$ cat config.mk
export PLATFORM = asap7
export DESIGN_NAME = fft_bitrev_reorder
export DESIGN_NICKNAME = d
export VERILOG_FILES = /design/src/rtl/fft_bitrev_reorder.sv
export SDC_FILE = /design/constraint.sdc
export NUM_CORES = 1
export LEC_CHECK = 0
export ABC_AREA = 1
export ABC_CLOCK_PERIOD_IN_PS = 580
export BUFFER_PORTS_ARGS = -buffer_cell BUFx2_ASAP7_75t_R
export CAP_MARGIN = 0
export CORE_AREA = 2 2 13.2 13.4
export CORNER = WC
export DETAILED_ROUTE_END_ITERATION = 8
export DIE_AREA = 0 0 15.2 15.4
export GPL_TIMING_DRIVEN = 0
export MAX_ROUTING_LAYER = M5
export PLACE_DENSITY = 0.8
export SLEW_MARGIN = 10
export SYNTH_ARGS = -nofsm -noshare
export SYNTH_HDL_FRONTEND = slang
export SYNTH_SLANG_ARGS = --single-unit
$ cat constraint.sdc
# times in ps, capacitances in fF
create_clock -name i_CLK -period 580 [get_ports i_CLK]
set_input_delay 58 -clock i_CLK [delete_from_list [all_inputs] [get_ports i_CLK]]
set_output_delay 58 -clock i_CLK [all_outputs]
set_load 1 [all_outputs]
$ cat src/rtl/fft_bitrev_reorder.sv
// Bit-reversal reorder engine. Each run streams FFT_SIZE words from a source region, LANES
// words per beat, and writes each word to its bit-reversed index (or the same index) in a destination region.

module fft_bitrev_lane #(
   parameter int ADDR_SIZE = 5,
   parameter int FLIP      = 4,
   parameter int LANES     = 2,
   parameter int LANE      = 0,
   parameter int BW        = 1
) (
   input  logic [BW-1:0]        beat,
   input  logic [ADDR_SIZE-1:0] src,
   input  logic [ADDR_SIZE-1:0] dst,
   input  logic                 mode,
   output logic [ADDR_SIZE-1:0] rd_addr,
   output logic [ADDR_SIZE-1:0] wr_addr
);
   logic [FLIP-1:0] idx, rev;

   always_comb begin
      idx = FLIP'(32'(beat) * LANES + LANE);
      rev = '0;
      for (int j = 0; j < FLIP; j++) rev[j] = idx[FLIP-1-j];
   end

   assign rd_addr = src + ADDR_SIZE'(idx);
   assign wr_addr = dst + (mode ? ADDR_SIZE'(idx) : ADDR_SIZE'(rev));
endmodule

module fft_bitrev_reorder #(
   parameter int WORD_SIZE  = 74,
   parameter int ADDR_SIZE  = 5,
   parameter int FFT_SIZE   = 16,
   parameter int LANES      = 2,
   parameter int RD_LATENCY = 1
) (
   input  logic                       i_CLK,
   input  logic                       i_RST_N,
   input  logic                       i_start,
   input  logic                       i_mode,
   input  logic [ADDR_SIZE-1:0]       i_src_base,
   input  logic [ADDR_SIZE-1:0]       i_dst_base,
   input  logic [LANES*WORD_SIZE-1:0] i_rddata,
   output logic                       o_busy,
   output logic                       o_done,
   output logic                       o_rden,
   output logic [LANES*ADDR_SIZE-1:0] o_rdaddr,
   output logic                       o_wren,
   output logic [LANES*ADDR_SIZE-1:0] o_wraddr,
   output logic [LANES*WORD_SIZE-1:0] o_wrdata
);
   localparam int BEATS = FFT_SIZE / LANES;
   localparam int FLIP  = $clog2(FFT_SIZE);
   localparam int BW    = (BEATS > 1) ? $clog2(BEATS) : 1;
   localparam int DW    = $clog2(RD_LATENCY + 1);

   typedef enum logic [1:0] {IDLE, READ, DRAIN, DONE} state_t;

   state_t                                      state;
   logic [BW-1:0]                               beat, n_beat;
   logic [ADDR_SIZE-1:0]                        src, dst, n_src, n_dst;
   logic                                        mode, n_mode;
   logic [DW-1:0]                               drain_cnt;
   logic                                        done_q, load, last_beat;
   logic [LANES-1:0][ADDR_SIZE-1:0]             rd_addr, wr_addr, rdaddr_q;
   logic [RD_LATENCY:0]                         vld_pipe;
   logic [RD_LATENCY:0][LANES-1:0][ADDR_SIZE-1:0] wa_pipe;

   // Lanes compute the addresses of the beat about to be issued, so the start cycle uses the live inputs
   assign last_beat = (beat == BW'(BEATS - 1));
   assign load      = (state == IDLE && i_start) || (state == READ && !last_beat);
   assign n_beat    = (state == IDLE) ? '0 : beat + 1'b1;
   assign n_src     = (state == IDLE) ? i_src_base : src;
   assign n_dst     = (state == IDLE) ? i_dst_base : dst;
   assign n_mode    = (state == IDLE) ? i_mode : mode;

   for (genvar k = 0; k < LANES; k++) begin : g_lane
      fft_bitrev_lane #(
         .ADDR_SIZE(ADDR_SIZE), .FLIP(FLIP), .LANES(LANES), .LANE(k), .BW(BW)
      ) u_lane (
         .beat(n_beat), .src(n_src), .dst(n_dst), .mode(n_mode),
         .rd_addr(rd_addr[k]), .wr_addr(wr_addr[k])
      );
   end

   always_ff @(posedge i_CLK or negedge i_RST_N) begin
      if (!i_RST_N) begin
         state     <= IDLE;
         beat      <= '0;
         src       <= '0;
         dst       <= '0;
         mode      <= 1'b0;
         drain_cnt <= '0;
         done_q    <= 1'b0;
         rdaddr_q  <= '0;
         vld_pipe  <= '0;
         wa_pipe   <= '0;
      end else begin
         rdaddr_q <= load ? rd_addr : '0;
         // Write side trails the read by RD_LATENCY so it lines up with returning data
         vld_pipe <= {vld_pipe[RD_LATENCY-1:0], load};
         wa_pipe  <= {wa_pipe[RD_LATENCY-1:0], (load ? wr_addr : '0)};
         done_q   <= 1'b0;
         case (state)
            IDLE: if (i_start) begin
               src   <= i_src_base;
               dst   <= i_dst_base;
               mode  <= i_mode;
               beat  <= '0;
               state <= READ;
            end
            READ: if (last_beat) begin
               drain_cnt <= '0;
               state     <= DRAIN;
            end else begin
               beat <= beat + 1'b1;
            end
            DRAIN: if (drain_cnt == DW'(RD_LATENCY - 1)) begin
               done_q <= 1'b1;
               state  <= DONE;
            end else begin
               drain_cnt <= drain_cnt + 1'b1;
            end
            DONE:    state <= IDLE;
            default: state <= IDLE;
         endcase
      end
   end

   assign o_busy   = (state != IDLE);
   assign o_done   = done_q;
   assign o_rden   = vld_pipe[0];
   assign o_rdaddr = rdaddr_q;
   assign o_wren   = vld_pipe[RD_LATENCY];
   assign o_wraddr = wa_pipe[RD_LATENCY];
   assign o_wrdata = i_rddata;
endmodule

==> results of run 1 <==
[state kept, by name (all words and copies together) (netlist names), 2 cells and up]
| name | count |
|---|---|
| vld_pipe | 2 |
| src | 5 |
| dst | 5 |
| o_rdaddr | 10 |
| o_wraddr | 10 |
| beat | 3 |
| state | 2 |
| wa_pipe | 10 |
[worst paths after layout]
kind | from | to | slack [ps] | cells past startpoint
worst max-delay path | beat[0]$_DFFE_PN0P_ | wa_pipe[4]$_DFF_PN0_ | 26 | 13
max in group asynchronous | i_RST_N | wa_pipe[1]$_DFF_PN0_ | 469 | 4
worst max register to register | beat[0]$_DFFE_PN0P_ | wa_pipe[4]$_DFF_PN0_ | 26 | 13
worst min register to register | wa_pipe[1]$_DFF_PN0_ | o_wraddr[1]$_DFF_PN0_ | 64 | 1
worst min-delay path | i_src_base[1] | src[1]$_DFFE_PN0P_ | 4 | 2
min in group asynchronous | i_RST_N | wa_pipe[4]$_DFF_PN0_ | 16 | 3
[layout make-up]
type	instances	area [um2]
fillers	618	51.9
well taps	82	2.39
inverters	64	2.93
repair buffers	194	14.4
plain buffers	168	12.5
flip-flops and latches	49	18.6
multi-input cells	164	17.5
tie cells	49	2.14
clock buffers	6	0.583
clock inverters	2	0.175
[power groups by stage]
stage | sequential, W | combinational, W | clock [W]
5_1_grt | 0.000152 | 0.000534 | 0.0000436
3_5_place_dp | 0.000152 | 0.000499 | 0
6_report | 0.000150 | 0.000506 | 0.0000403
3_3_place_gp | 0.000152 | 0.000491 | 0
4_1_cts | 0.000150 | 0.000507 | 0.0000416
2_1_floorplan | 0.000151 | 0.000423 | 0
[through the flow]
stage / hold slack (ps) / utilization / area, um2 / worst slack, ps / total power [W]
finish: 4.34 / 0.579 / 71.3 / 25.6 / 0.000696
floorplan: 29.8 / - / 53.5 / 25.8 / 0.000573
global route: 0.111 / 0.579 / 71.3 / 1.74 / 0.000729
detailed placement: 68.0 / 0.566 / 69.8 / -18.3 / 0.000651
global placement: 67.5 / 0.564 / 69.4 / -12.1 / 0.000643
CTS: 1.49 / 0.577 / 71.0 / 16.4 / 0.000699
[logic make-up (layout without fill, tap and decap cells)]
group | Yosys count | count (layout) | synth area share
buffers and inverters | 232 | 434 | 0.300
AND/OR/NAND/NOR | 88 | 88 | 0.159
AO/OA/AOI/OAI | 62 | 62 | 0.132
flip-flops | 49 | 49 | 0.361
XOR/XNOR | 10 | 10 | 0.0312
adder cells (fa/ha/maj) | 4 | 4 | 0.0159
other | 1 | 49 | 0.000850
[cell usage in the layout, fill, tap and decap left out, types with 2 or more instances in the layout]
cell         netlist  layout
BUFx2            163     355
INVx1             60      58
DFFASRHQNx1       49      49
TIEHIx1            1      49
NAND2x1           33      31
NOR2x1            30      30
AOI21x1           19      19
OAI21x1           18      18
AO21x1            12      11
AND2x2            10      10
OA21x2            10      10
XOR2x2             8       8
AND3x1             5       5
BUFx4              0       5
INVx2              2       4
FAx1               4       4
BUFx6f             3       3
NAND3x1            3       3
NAND2x2            1       3
INVx4              1       3
BUFx3              1       3
OR3x1              2       2
NOR3x1             2       2
XNOR2x2            2       2
AO32x1             2       2
[layer usage]
| layer | share of wire | vias up | routed length [um] |
|---|---|---|---|
| M1 | - | 1624 | - |
| M2 | 0.27 | 2080 | 485 |
| M3 | 0.44 | 425 | 783 |
| M4 | 0.18 | 181 | 322 |
| M5 | 0.11 | 0 | 194 |
| M6 | 0 | 0 | 0 |
| M7 | 0 | - | 0 |
[timing repair]
action	4_1_cts	5_1_grt
setup buffers	3	0
setup endpoints to repair	3	2
hold endpoints to repair	22	2
gates resized for setup	3	2
hold buffers	3	2
pin swaps	2	1
cloned	0	0
==> impl_metrics.json, run 1 <==
{
  "outcome": "finished clean",
  "pin_count": 334,
  "path_max_fanout": 7,
  "path_buf_inv": 4,
  "viasPerCell": 5.54,
  "dieArea_um2": 234,
  "drt_pass1_iterations": 3,
  "max_freq_mhz": 1800,
  "std_cell_rows": 41,
  "synth_top_area_frac": 0.361,
  "async_flop_share": 1.00,
  "rsz0062_at_grt": "no",
  "cts.sinks": 49,
  "p_sw_w": 0.000322,
  "synth_top_area_cell": "DFFASRHQNx1",
  "insertion_delay_ps": 84,
  "drv_slew": 0,
  "synthCells": 446,
  "root_buffer": "BUFx4",
  "slew_headroom": 0.690,
  "wl_per_cell_um": 2.29,
  "ant_nets": 0,
  "hold_viol": 0,
  "grt_first_pass_wirelength_um": 2560,
  "end_kind": "flop",
  "p_seq_frac": 0.215,
  "synth.distinct_cells": 29,
  "detail_route.wirelength_um": 1790,
  "dp_cells": 762,
  "initial_utilization": 0.418,
  "synth-seq-cells": 49,
  "grt.total_usage": 0.114,
  "synth_area_leaders": "DFFASRHQNx1 (36%), BUFx2 (23%), NAND2x1 (5.6%)",
  "leakagePower_nw": 695,
  "drc": 0,
  "drive_gt1_frac": 0.592,
  "worstPathCellList": "BUFx2, NOR2x1, XOR2x2, NAND2x2, INVx2, NAND3x1, INVx1, FAx1, INVx1, OAI21x1, NOR2x1, OAI21x1, AOI21x1",
  "tns_ps": 0,
  "cts-htree-levels": 2,
  "fp.dieW_um": 15.2,
  "use_m2": 0.146,
  "fin_crit_ps": 554,
  "layout.nets": 861,
  "critPathLaunchType": "flop",
  "path_clk_slew_ps": 41,
  "port_buffers": 185,
  "required_ps": 658,
  "finClkSkew_ps": 5.90,
  "combPwrFrac": 0.727,
  "antennaDiodeCount": 0,
  "fin_crit_sh": 0.956,
  "ys.flop_type": "DFFASRHQNx1",
  "grt.overflow.total": 0,
  "power.density_nw_per_um2": 9770,
  "gp_congestion": 0.700,
  "cts_max_path_buffers": 2,
  "hp-class": "input pin to flop",
  "core_um2": 123,
  "fp.dieH_um": 15.4,
  "syn_to_final_growth_pct": 38.5,
  "cts_inserted_buffers": 5,
  "worst_pin_slew_ps": 99.0,
  "crit_arrival_ps": 633,
  "max_stage_delay_ps": 91,
  "critPathKind": "flop to flop",
  "critPathSlowestCell": "DFFASRHQNx1",
  "yosys_warnings": 1,
  "grt_max_degree": 28,
  "fin_cells": 778,
  "cap_violations": 0,
  "synthTopCellsByCount": "BUFx2 (163), INVx1 (60), DFFASRHQNx1 (49)",
  "use_m4": 0.0637,
  "busiest_layer": "M3",
  "yosysMostFrequentCell": "BUFx2",
  "setup_viol": 0,
  "dp_hpwl_um": 1630,
  "routed-via-count": 4310,
  "drt_iter0_drc": 56,
  "crit_family": "buffers and inverters",
  "intPower_w": 0.000373,
  "clkPwrFrac": 0.058,
  "m3_usage": 0.173,
  "synth_seq_area_share": 0.361,
  "first_global_vias": 3991,
  "cts_tree": "done",
  "syn-cell-area_um2": 51.4,
  "avgSynthCellArea_um2": 0.115,
  "ir_drop_mv": 3.64,
  "swShare": 0.463
}
Note: power is estimated with default switching activity, not from simulation.
==> run 2, diff against run 1 <==
ABC_AREA = unset   (was 1)
CORE_AREA = 2 2 13.3 13.5   (was 2 2 13.2 13.4)
DIE_AREA = 0 0 15.3 15.5   (was 0 0 15.2 15.4)
PLACE_DENSITY = 0.78   (was 0.8)
==> run 2 against run 1 <==
Net effect: die area grew 1.3%; total power shrank 6.3%; register-to-register slack lost 13 ps; clock power is essentially flat; clock skew grew 0.51 ps; maximum frequency shrank 2.3%; synthesized cell count shrank 3.8%; critical path depth shrank 1; routed wire length grew 4.5%; largest power group unchanged.
==> impl_metrics.json, run 2 <==
{
  "cts_inserted_buffers": 5,
  "wl_per_cell_um": 2.40,
  "grt_first_pass_wirelength_um": 2660,
  "crit_start": "beat[1]$_DFFE_PN0P_",
  "ant_nets": 0,
  "fp.dieW_um": 15.3,
  "synth_seq_area_share": 0.363,
  "cts_tree": "done",
  "first_global_vias": 4260,
  "cts_max_path_buffers": 2,
  "avgSynthCellArea_um2": 0.119,
  "setup_viol": 0,
  "grt_max_degree": 19,
  "power.density_nw_per_um2": 9060,
  "drc": 0,
  "crit_arrival_ps": 625,
  "combPwrFrac": 0.695,
  "synth_top_area_frac": 0.363,
  "reg2reg_depth": 12,
  "drive_gt1_frac": 0.652,
  "synth_top_area_cell": "DFFASRHQNx1",
  "r2r_slack_ps": 12,
  "grt.overflow.total": 0,
  "ys.flop_type": "DFFASRHQNx1",
  "synth-seq-cells": 49,
  "outcome": "finished clean",
  "viasPerCell": 5.64,
  "cts.sinks": 49,
  "critPathKind": "flop to flop",
  "endpoint": "wa_pipe[4]$_DFF_PN0_",
  "port_buffers": 185,
  "async_flop_share": 1.00,
  "insertion_delay_ps": 85,
  "required_ps": 638,
  "finClkSkew_ps": 6.41,
  "intPower_w": 0.000413,
  "ir_drop_mv": 3.22,
  "cap_violations": 0,
  "yosysMostFrequentCell": "BUFx2",
  "power_w": 0.000653,
  "fin_util": 0.566,
  "r2r_start": "beat[1]$_DFFE_PN0P_",
  "end_kind": "flop",
  "antennaDiodeCount": 0,
  "swShare": 0.366,
  "path_max_fanout": 6,
  "worst_hold_slack_ps": 5.14,
  "post-place-ws_ps": -14.4,
  "slew_headroom": 0.695,
  "gp_congestion": 0.722,
  "leakagePower_nw": 730,
  "syn-cell-area_um2": 51.1,
  "synth_area_leaders": "DFFASRHQNx1 (36%), BUFx2 (24%), AO21x1 (4.8%)",
  "synthTopCellsByCount": "BUFx2 (165), DFFASRHQNx1 (49), INVx1 (48)",
  "drt_pass1_iterations": 3,
  "layout.nets": 858,
  "initial_utilization": 0.401,
  "final_cell_mix": "BUFx2 (368), DFFASRHQNx1 (49), TIEHIx1 (49)",
  "std_cell_rows": 42,
  "drt_iter0_drc": 79,
  "cts-htree-levels": 2,
  "dieArea_um2": 237,
  "r2r_end": "wa_pipe[4]$_DFF_PN0_",
  "path_clk_slew_ps": 44,
  "core_um2": 127,
  "routed-via-count": 4386,
  "fin_ws_ps": 12.4,
  "hp-class": "input pin to flop",
  "fin_crit_ps": 568,
  "grt.total_usage": 0.117,
  "drv_slew": 0,
  "synth.distinct_cells": 37,
  "fp.dieH_um": 15.5,
  "hold_viol": 0,
  "max_freq_mhz": 1760,
  "syn_to_final_growth_pct": 40.9,
  "fin_crit_sh": 0.979,
  "p_sw_w": 0.000239,
  "yosys_warnings": 1,
  "rsz0062_at_grt": "yes",
  "detail_route.wirelength_um": 1870,
  "root_buffer": "BUFx4",
  "layout_commonest_cell": "BUFx2",
  "pin_count": 334,
  "worst_pin_slew_ps": 97.7,
  "synthCells": 429,
  "clkPwrFrac": 0.062,
  "dp_hpwl_um": 1710,
  "p_seq_frac": 0.243,
  "critPathLaunchType": "flop"
}
==> run 2: cell count changes in the layout (fill, tap and decap cells not counted), sizes merged, moves of 6 or more <==
cell | before | now
AOI21 | 19 | 5
BUF | 368 | 384
AND2 | 10 | 22
OAI21 | 18 | 2
XNOR2 | 2 | 9
AO21 | 12 | 28
OR3 | 2 | 8
NAND2 | 34 | 6
NOR2 | 31 | 19
INV | 66 | 52
==> run 2: cells by family after synthesis <==
group / synth area share
simple gates: 0.145
xor+xnor: 0.0442
fa+ha+maj: 0.0237
other cells: 0.000856
compound gates: 0.131
buf+inv: 0.292
flops: 0.363
==> run 2: cell type report <==
| class | count | area (um2) |
|---|---|---|
| plain buffers | 171 | 12.8 |
| clock buffers | 5 | 0.510 |
| clock inverters | 3 | 0.262 |
| fillers | 655 | 55.3 |
| inverters | 49 | 2.17 |
| multi-input cells | 159 | 17.6 |
| flip-flops and latches | 49 | 18.6 |
| well taps | 84 | 2.45 |
| tie cells | 49 | 2.14 |
| repair buffers | 208 | 15.6 |
==> run 2: worst min path at each step <==
stage | start | end | slack, ps | cells after the start
6_report | i_dst_base[2] | dst[2]$_DFFE_PN0P_ | 5 | 2
5_1_grt | i_dst_base[2] | dst[2]$_DFFE_PN0P_ | 0.6 | 2
4_1_cts | i_src_base[4] | src[4]$_DFFE_PN0P_ | 0.3 | 2
3_5_place_dp | i_RST_N | o_done$_DFF_PN0_ | 68 | 1
3_3_place_gp | wa_pipe[4]$_DFF_PN0_ | o_wraddr[4]$_DFF_PN0_ | 68 | 1
2_1_floorplan | i_RST_N | beat[0]$_DFFE_PN0P_ | 30 | 0
==> run 2: metrics by stage <==
step / cells / area [um2] / setup TNS [ps]
after global routing: 777 / 72.0 / -2.24
after global placement: 746 / 69.2 / -9.80
final: 777 / 72.0 / 0
after floorplan: 477 / 53.2 / 0
after detailed placement: 748 / 69.6 / -14.4
after CTS: 771 / 71.6 / 0
==> run 2: repair_timing <==
action	4_1_cts	5_1_grt
pin swaps	1	4
gates resized for setup	1	1
hold endpoints to repair	19	1
hold buffers	7	1
endpoints found under the setup margin	1	1
setup buffers	8	5
==> run 2: power by group through the flow <==
stage | combinational [W] | clock, W | sequential [W]
floorplan | 0.000366 | 0 | 0.000160
global placement | 0.000431 | 0 | 0.000163
detailed placement | 0.000438 | 0 | 0.000163
CTS | 0.000451 | 0.0000416 | 0.000159
global route | 0.000476 | 0.0000439 | 0.000161
finish | 0.000454 | 0.0000405 | 0.000159
==> run 2: critical path, cell delays in order, from the launching register on <==
cell and delay, ps:
DFFASRHQNx1 94, BUFx6f 32, BUFx6f 24, NOR3x2 23, OR3x1 54, BUFx6f 31, OR3x1 46, INVx1 22
FAx1 38, AO221x1 54, AO32x1 47, XNOR2x2 44, AND2x2 28
==> run 2: per-layer routing <==
layer / global-route usage / routed length [um] / vias to the layer above
M7: - / 0 / -
M3: 0.183 / 837 / 441
M2: 0.154 / 526 / 2121
M1: - / - / 1645
M6: - / 0 / 0
M5: 0.0498 / 197 / 0
M4: 0.0561 / 304 / 179
==> run 3, diff against run 2 <==
BUFFER_PORTS_ARGS = -buffer_cell BUFx4_ASAP7_75t_R   (was -buffer_cell BUFx2_ASAP7_75t_R)
PLACE_DENSITY = 0.87   (was 0.78)
==> run 3 against run 2 <==
Net effect: critical path type unchanged; core utilization rose by 3.4 points; via count rose by 0.80%; clock-buffer cell count did not move; highest routed layer unchanged; critical endpoint unchanged.
==> impl_metrics.json, run 3 (synthesis results as in run 2) <==
{
  "fin_crit_sh": 0.966,
  "end_kind": "flop",
  "cts_tree": "done",
  "stdcell_area_um2": 76.4,
  "drc": 0,
  "wl_per_cell_um": 2.45,
  "max_stage_delay_ps": 100,
  "power.density_nw_per_um2": 8760,
  "initial_utilization": 0.401,
  "drive_gt1_frac": 0.647,
  "dieArea_um2": 237,
  "critPathLaunchType": "flop",
  "slew_headroom": 0.453,
  "worst_hold_slack_ps": 9.79,
  "grt.overflow.total": 0,
  "critPathSlowestCell": "DFFASRHQNx1",
  "gp_congestion": 0.672,
  "cts_inserted_buffers": 5,
  "placed_cell_area_um2": 74.5,
  "detail_route.wirelength_um": 1880,
  "antennaDiodeCount": 0,
  "layout.nets": 848,
  "drv_slew": 0,
  "syn_to_final_growth_pct": 49.5,
  "hold_viol": 0,
  "ant_nets": 0,
  "grt_first_pass_wirelength_um": 2660,
  "path_max_fanout": 7,
  "setup_viol": 0,
  "finClkSkew_ps": 6.52,
  "fp.dieH_um": 15.5,
  "drt_pass1_iterations": 3,
  "fillCellCount": 621,
  "critPathKind": "flop to flop",
  "grt_max_degree": 50,
  "pin_count": 334,
  "first_global_vias": 4144,
  "cts.sinks": 49,
  "insertion_delay_ps": 86,
  "outcome": "finished clean",
  "cts-htree-levels": 2,
  "cap_violations": 0,
  "fp.dieW_um": 15.3,
  "hp-class": "input pin to flop",
  "fin_crit_ps": 560,
  "ir_drop_mv": 4.26,
  "leakagePower_nw": 849,
  "cts_max_path_buffers": 2,
  "port_buffers": 185,
  "viasPerCell": 5.76,
  "rsz0062_at_grt": "no",
  "layout_commonest_cell": "BUFx4",
  "worstPathCellList": "BUFx6f, OA21x2, OR3x1, BUFx6f, OR3x1, INVx1, FAx1, AO221x1, AO32x1, XNOR2x2, AND2x2",
  "required_ps": 640,
  "path_clk_slew_ps": 45,
  "dp_hpwl_um": 1730,
  "grt.total_usage": 0.118,
  "worst_pin_slew_ps": 175,
  "routed-via-count": 4421,
  "final_cell_mix": "BUFx4 (190), BUFx2 (175), DFFASRHQNx1 (49), TIEHIx1 (49), INVx1 (47)",
  "max_freq_mhz": 1790,
  "seq_area_um2": 18.6,
  "multiInputGateArea_um2": 17.6,
  "std_cell_rows": 42,
  "drt_iter0_drc": 93,
  "crit_arrival_ps": 620,
  "core_um2": 127,
  "root_buffer": "BUFx4"
}
==> run 3: timing repair <==
item                       in CTS  in global routing
hold endpoints to repair        0                  3
setup buffers                   7                  5
gates resized for setup         1                  3
hold buffers                    0                  1
setup endpoints to repair       1                  1
pin swaps                       1                  4
==> run 3: where the power goes <==
part / leakage (nW) / internal [W] / switching (W) / total [W]
Clock: 12.5 / 0.0000145 / 0.0000263 / 0.0000407
Sequential: 116 / 0.000139 / 0.0000188 / 0.000158
Combinational: 720 / 0.000277 / 0.000192 / 0.000470
Total: 849 / 0.000431 / 0.000238 / 0.000669
==> run 3: final cells by class <==
cell class                      count  area share
Sequential cell                    49       0.243
Clock inverter                      3     0.00343
Inverter                           49      0.0284
Tie cell                           49      0.0280
Tap cell                           84      0.0321
Timing Repair Buffer              198       0.261
Buffer                            171       0.168
Clock buffer                        5     0.00668
Multi-Input combinational cell    159       0.230
==> run 3: layer usage <==
| metal | GRT usage | wire (um) | vias up |
|---|---|---|---|
| M1 | - | - | 1622 |
| M2 | 0.144 | 475 | 2149 |
| M3 | 0.185 | 848 | 468 |
| M4 | 0.0675 | 354 | 182 |
| M5 | 0.0498 | 202 | 0 |
| M6 | - | 0 | 0 |
| M7 | - | 0 | - |
==> run 3: through the flow <==
step	setup WS, ps	cells	utilization	power (W)	setup TNS [ps]
after global placement	-7.01	746	0.585	0.000613	-7.01
after CTS	2.39	761	0.596	0.000668	0
final	19.8	767	0.600	0.000669	0
after floorplan	14.8	477	-	0.000526	0
after global routing	0.826	767	0.600	0.000698	0
after detailed placement	-12.9	746	0.585	0.000620	-12.9
==> run 3: worst paths after layout <==
| kind | from | end | slack [ps] | cells past startpoint |
|---|---|---|---|---|
| max reg2reg | beat[1]$_DFFE_PN0P_ | wa_pipe[4]$_DFF_PN0_ | 20 | 11 |
| max | beat[1]$_DFFE_PN0P_ | wa_pipe[4]$_DFF_PN0_ | 20 | 11 |
| min reg2reg | wa_pipe[2]$_DFF_PN0_ | o_wraddr[2]$_DFF_PN0_ | 65 | 1 |
| max in group asynchronous | i_RST_N | o_wraddr[4]$_DFF_PN0_ | 506 | 2 |
| min | i_dst_base[4] | dst[4]$_DFFE_PN0P_ | 10 | 2 |
| min in group asynchronous | i_RST_N | dst[3]$_DFFE_PN0P_ | 20 | 2 |
==> run 3: critical path, delay by kind of cell (launching register included) <==
kind                       cells  cell delay, ps
adders and majority gates      1              39
AOI/OAI and AO/OA              3             138
xor gates and xnor gates       1              44
buffers and inverters          3              90
DFF                            1             100
and+or+nand+nor                3             124
